<file path="config.mk">
export PLATFORM = asap7
export DESIGN_NAME = core_run_ctrl
export DESIGN_NICKNAME = d
export VERILOG_FILES = /design/src/rtl/run_ctrl_pkg.sv /design/src/rtl/core_run_ctrl.sv
export SDC_FILE = /design/constraint.sdc
export NUM_CORES = 1
export LEC_CHECK = 0
export BUFFER_PORTS_ARGS = -buffer_cell BUFx2_ASAP7_75t_R
export CORE_ASPECT_RATIO = 0.75
export CORE_UTILIZATION = 35
export CORNER = BC
export DETAILED_ROUTE_END_ITERATION = 10
export PLACE_DENSITY = 0.56
export SETUP_SLACK_MARGIN = 50.0
export SYNTH_ARGS = -nofsm -noshare
export SYNTH_HDL_FRONTEND = slang
export SYNTH_SLANG_ARGS = --single-unit
</file>
<file path="constraint.sdc">
# times in ps, capacitances in fF
create_clock -name i_clk -period 845 [get_ports i_clk]
set_input_delay 211.25 -clock i_clk [delete_from_list [all_inputs] [get_ports i_clk]]
set_output_delay 211.25 -clock i_clk [all_outputs]
set_load 2 [all_outputs]
</file>
<file path="src/rtl/run_ctrl_pkg.sv">
// run_ctrl_pkg: state and halt-cause encodings shared by the run-control sequencer.
package run_ctrl_pkg;

    typedef enum logic [1:0] {
        ST_HALT = 2'd0,
        ST_RUN  = 2'd1,
        ST_STEP = 2'd2
    } state_t;

    typedef enum logic [2:0] {
        CAUSE_NONE      = 3'd0,
        CAUSE_HALT_REQ  = 3'd1,
        CAUSE_STEP_DONE = 3'd2,
        CAUSE_BP        = 3'd3,
        CAUSE_ILLEGAL   = 3'd4
    } cause_t;

endpackage

</file>
<file path="src/rtl/core_run_ctrl.sv">
// core_run_ctrl: halt/run/single-step sequencer producing the core execute enable.
module core_run_ctrl
    import run_ctrl_pkg::*;
#(
    parameter bit RESET_RUN = 1'b0,
    parameter int STEP_W    = 16
) (
    input  logic              i_clk,
    input  logic              i_reset,
    input  logic              i_run_req,
    input  logic              i_halt_req,
    input  logic              i_step_req,
    input  logic [STEP_W-1:0] i_step_num,
    input  logic              i_bp_en,
    input  logic [31:0]       i_bp_addr,
    input  logic [31:0]       i_pc,
    input  logic              i_insn_vld,
    output logic              o_core_en,
    output logic              o_halted,
    output logic [2:0]        o_halt_cause,
    output logic [31:0]       o_retired,
    output logic [STEP_W-1:0] o_step_left
);

    localparam state_t RESET_STATE = RESET_RUN ? ST_RUN : ST_HALT;

    state_t            state, state_nx;
    cause_t            cause, cause_nx;
    logic [31:0]       retired;
    logic [STEP_W-1:0] step_left, step_nx;
    logic              bp_skip, skip_nx;
    logic              bp_hit, core_en;

    assign bp_hit  = i_bp_en && (i_pc == i_bp_addr) && !bp_skip;
    // Gated by reset so execution stops the instant reset asserts, even with RESET_RUN.
    assign core_en = i_reset && (state != ST_HALT) && i_insn_vld && !bp_hit;

    always_comb begin
        state_nx = state;
        cause_nx = cause;
        step_nx  = step_left;
        skip_nx  = bp_skip && !core_en;
        if (state == ST_HALT) begin
            if (i_step_req) begin
                state_nx = ST_STEP;
                step_nx  = (i_step_num == '0) ? STEP_W'(1) : i_step_num;
            end else if (i_run_req) begin
                state_nx = ST_RUN;
            end
            if (i_step_req || i_run_req) begin
                skip_nx  = 1'b1;
                cause_nx = CAUSE_NONE;
            end
        end else if (i_halt_req) begin
            state_nx = ST_HALT;
            cause_nx = CAUSE_HALT_REQ;
        end else if (!i_insn_vld) begin
            state_nx = ST_HALT;
            cause_nx = CAUSE_ILLEGAL;
        end else if (bp_hit) begin
            state_nx = ST_HALT;
            cause_nx = CAUSE_BP;
        end else if (state == ST_STEP) begin
            state_nx = (step_left == STEP_W'(1)) ? ST_HALT : ST_STEP;
            cause_nx = (step_left == STEP_W'(1)) ? CAUSE_STEP_DONE : cause;
            step_nx  = step_left - STEP_W'(1);
        end
    end

    always_ff @(posedge i_clk or negedge i_reset) begin
        if (!i_reset) begin
            state     <= RESET_STATE;
            cause     <= CAUSE_NONE;
            retired   <= '0;
            step_left <= '0;
            bp_skip   <= 1'b1;
        end else begin
            state     <= state_nx;
            cause     <= cause_nx;
            retired   <= core_en ? retired + 32'd1 : retired;
            step_left <= step_nx;
            bp_skip   <= skip_nx;
        end
    end

    assign o_core_en    = core_en;
    assign o_halted     = (state == ST_HALT);
    assign o_halt_cause = cause;
    assign o_retired    = retired;
    assign o_step_left  = step_left;

endmodule

</file>
==> results.txt <==
Share of layout cells above drive strength 1 - 40.8%
Post-detail-place hpwl - 1080 um
First-pass GRT wire length - 2180 um
Largest net degree at the start of global routing - 56
Core Area - 157 um^2
Post-placement cell count - 668
Worst setup SP type - input pin
Root Driver - BUFx4
CP most frequent cell - BUFx2
Synthesized area - 55.9 um^2
Min Hold Slack - 38.7 ps
Mapped Cells - 408
Clock Tree Buf Depth - 2
Non-filler instance count after layout - 676
Area of the multi-input gates - 30.8 um^2
Crit-path leading delay family - simple AND/OR/NAND/NOR gates
Max incr delay on CP - 50 ps
Hold Path Depth - 1
Sequential area share after synthesis - 36.6%
PwrDens - 4450 nW/um^2
GP Congestion - 0.554
Total power - 314 uW
Tmin final - 650 ps
Setup TNS Final - 0 ps
Die W - 16.6 um
Util after Layout - 45.1%
FF/Latch Area - 20.5 um^2
Fill cell count - 848
Port Buf Inserts - 139
Tightest Pin Transition - 146 ps
WL final - 1360 um
Inserted Diodes - 0
Instance count on the critical path - 8
Die height - 12.9 um
Vias - 4627
Most frequent cells in the layout - BUFx2, INVx1, DFFASRHQNx1, TIEHIx1
Setup violators final - 0
CTS Buf Count - 5
Type of the worst setup path - input pin to output port
DRC viols - 0
RSZ-0062 raised after global routing - no
Worst skew pair latency - 46 ps
TritonRoute pass-1 iters - 3
CP Max Fanout - 19
Reg clk slew, reported paths - 23 ps
Final Max Slew Viols - 0
DRT iter0 DRCs - 86
P&R area growth vs syn - 26.6%
Final hold viol count - 0
R2R depth - 5
Post-CTS Setup Inserts - 0
Post-route ant nets - 0
Commonest non-fill, non-tap cell in the layout - BUFx2
Flops & latches, synth - 54
Max-cap viol count - 0
Max stage delay cell, worst path - OAI21x1
Max VDD drop - 1300 uV
CTS Hold Bufs - 0
Bufs and invs on worst path - 3
Fin Clk Skew - 3.34 ps
Tcrit/Tclk final - 76.9%
All-Layer GR Usage - 7.78%
CTS tree - built
Avg WL per Cell - 2.01 um
Die area - 215 um^2
Initial cell density of the core - 35.6%
Post-synth ARST share - 100%
P_leak - 0.0371 uW
Vias in the first global route - 4401
PostCTS Resize Cnt - 0
Arrival time at the worst endpoint - 439 ps
Row count - 40
WP data required - 634 ps
Status - complete, no violations
Mapped Avg Cell Area - 0.137 um^2
Synth Flop Type - DFFASRHQNx1
CP endpoint kind - output port
Detail-routed via count per cell - 6.84
Final Net Count - 682
H-tree Lvls - 2
I/O Pins - 140
Number of distinct library cells after synthesis - 37
Slew HR - 54.3%
Critical Path, Cell by Cell - BUFx2, XOR2x1, OR4x1, OR3x2, OR5x1, OAI21x1, INVx4, BUFx2
Synth warn - 1
Fmax - 1540 MHz
Clk sinks - 54
Remaining global-route overflow - 0
HP Class - flip-flop to flip-flop
worst reg2reg max path, stage delays in order (launching register included):
cell         delay, ps
DFFASRHQNx1         92
NAND2x1             96
INVx1               87
NAND2x1             38
OA21x2              24
OA22x2              18
power by group:
group          total (uW)  internal [uW]  switching, uW  leakage, uW
combinational         135           69.7           65.0       0.0304
clock                52.2           17.3           35.0     0.000605
sequential            127            101           26.2      0.00609
area by class of cell:
cell class | count | area share, %
multi-input cells | 260 | 43.5
flip-flops and latches | 54 | 28.9
repair buffers | 140 | 14.5
inverters | 80 | 5.01
tie cells | 54 | 3.34
well taps | 80 | 3.30
clock buffers | 5 | 0.722
clock inverters | 3 | 0.701
per-layer routing:
metal | vias to the layer above | wire (um) | global-route usage [%]
M1 | 1740 | - | -
M7 | - | 0 | 0
M5 | 0 | 55 | 2.53
M4 | 67 | 158 | 3.77
M3 | 312 | 567 | 13.3
M2 | 2508 | 580 | 19.0
M6 | 0 | 0 | 0
state kept, by name, indices dropped and copies added (netlist names):
signal,cells
o_retired,32
o_halt_cause,3
state,2
bp_skip,1
o_step_left,16
cells in the mapped netlist, types with 2 or more instances:
cell type,instances,area [um^2]
AO221x1,4,0.583
AOI22x1,2,0.292
XOR2x2,22,3.53
AO22x1,9,1.18
OAI21x1,5,0.583
XNOR2x2,23,3.69
BUFx2,11,0.802
AOI21x1,7,0.816
OA22x2,5,0.729
AND5x1,7,0.816
OR4x1,20,2.04
AO32x1,3,0.350
NAND3x1,2,0.321
NOR2x1,7,0.612
OR3x1,14,1.22
NAND2x1,10,0.875
OR5x1,13,1.52
XNOR2x1,5,0.875
AND3x1,18,1.57
OA211x2,4,0.467
INVx1,79,3.46
AND2x2,13,1.14
AO21x1,16,1.40
AND4x1,7,0.714
DFFASRHQNx1,54,20.5
OAI22x1,15,2.19
OA21x2,23,2.35
stage by stage:
| stage | cell area [um^2] | setup WS [ps] |
|---|---|---|
| final | 70.7 | 195 |
| after global routing | 70.7 | 188 |
| after CTS | 70.7 | 196 |
| after detailed placement | 69.7 | 196 |
| after global placement | 69.7 | 197 |
| after floorplan | 58.2 | 262 |
logic make-up after synthesis:
logic type	synth area share, %
other	0.0783
XOR/XNOR	14.8
flip-flops	36.6
AND/OR/NAND/NOR	20.0
AO/OA/AOI/OAI	20.3
buffers and inverters	8.19
worst paths after layout:
| path | start | slack (ps) | to |
|---|---|---|---|
| max in group asynchronous | i_reset | 583 | bp_skip$_DFF_PN1_ |
| max | i_bp_addr[2] | 195 | o_core_en |
| min | o_halt_cause[2]$_DFFE_PN0P_ | 39 | o_halt_cause[2]$_DFFE_PN0P_ |
| min in group asynchronous | i_reset | 196 | o_retired[2]$_DFFE_PN0P_ |
| max reg2reg | state[0]$_DFFE_PN0P_ | 479 | o_halt_cause[1]$_DFFE_PN0P_ |
| min reg2reg | o_halt_cause[2]$_DFFE_PN0P_ | 39 | o_halt_cause[2]$_DFFE_PN0P_ |
Note: power is estimated with default switching activity, not from simulation.
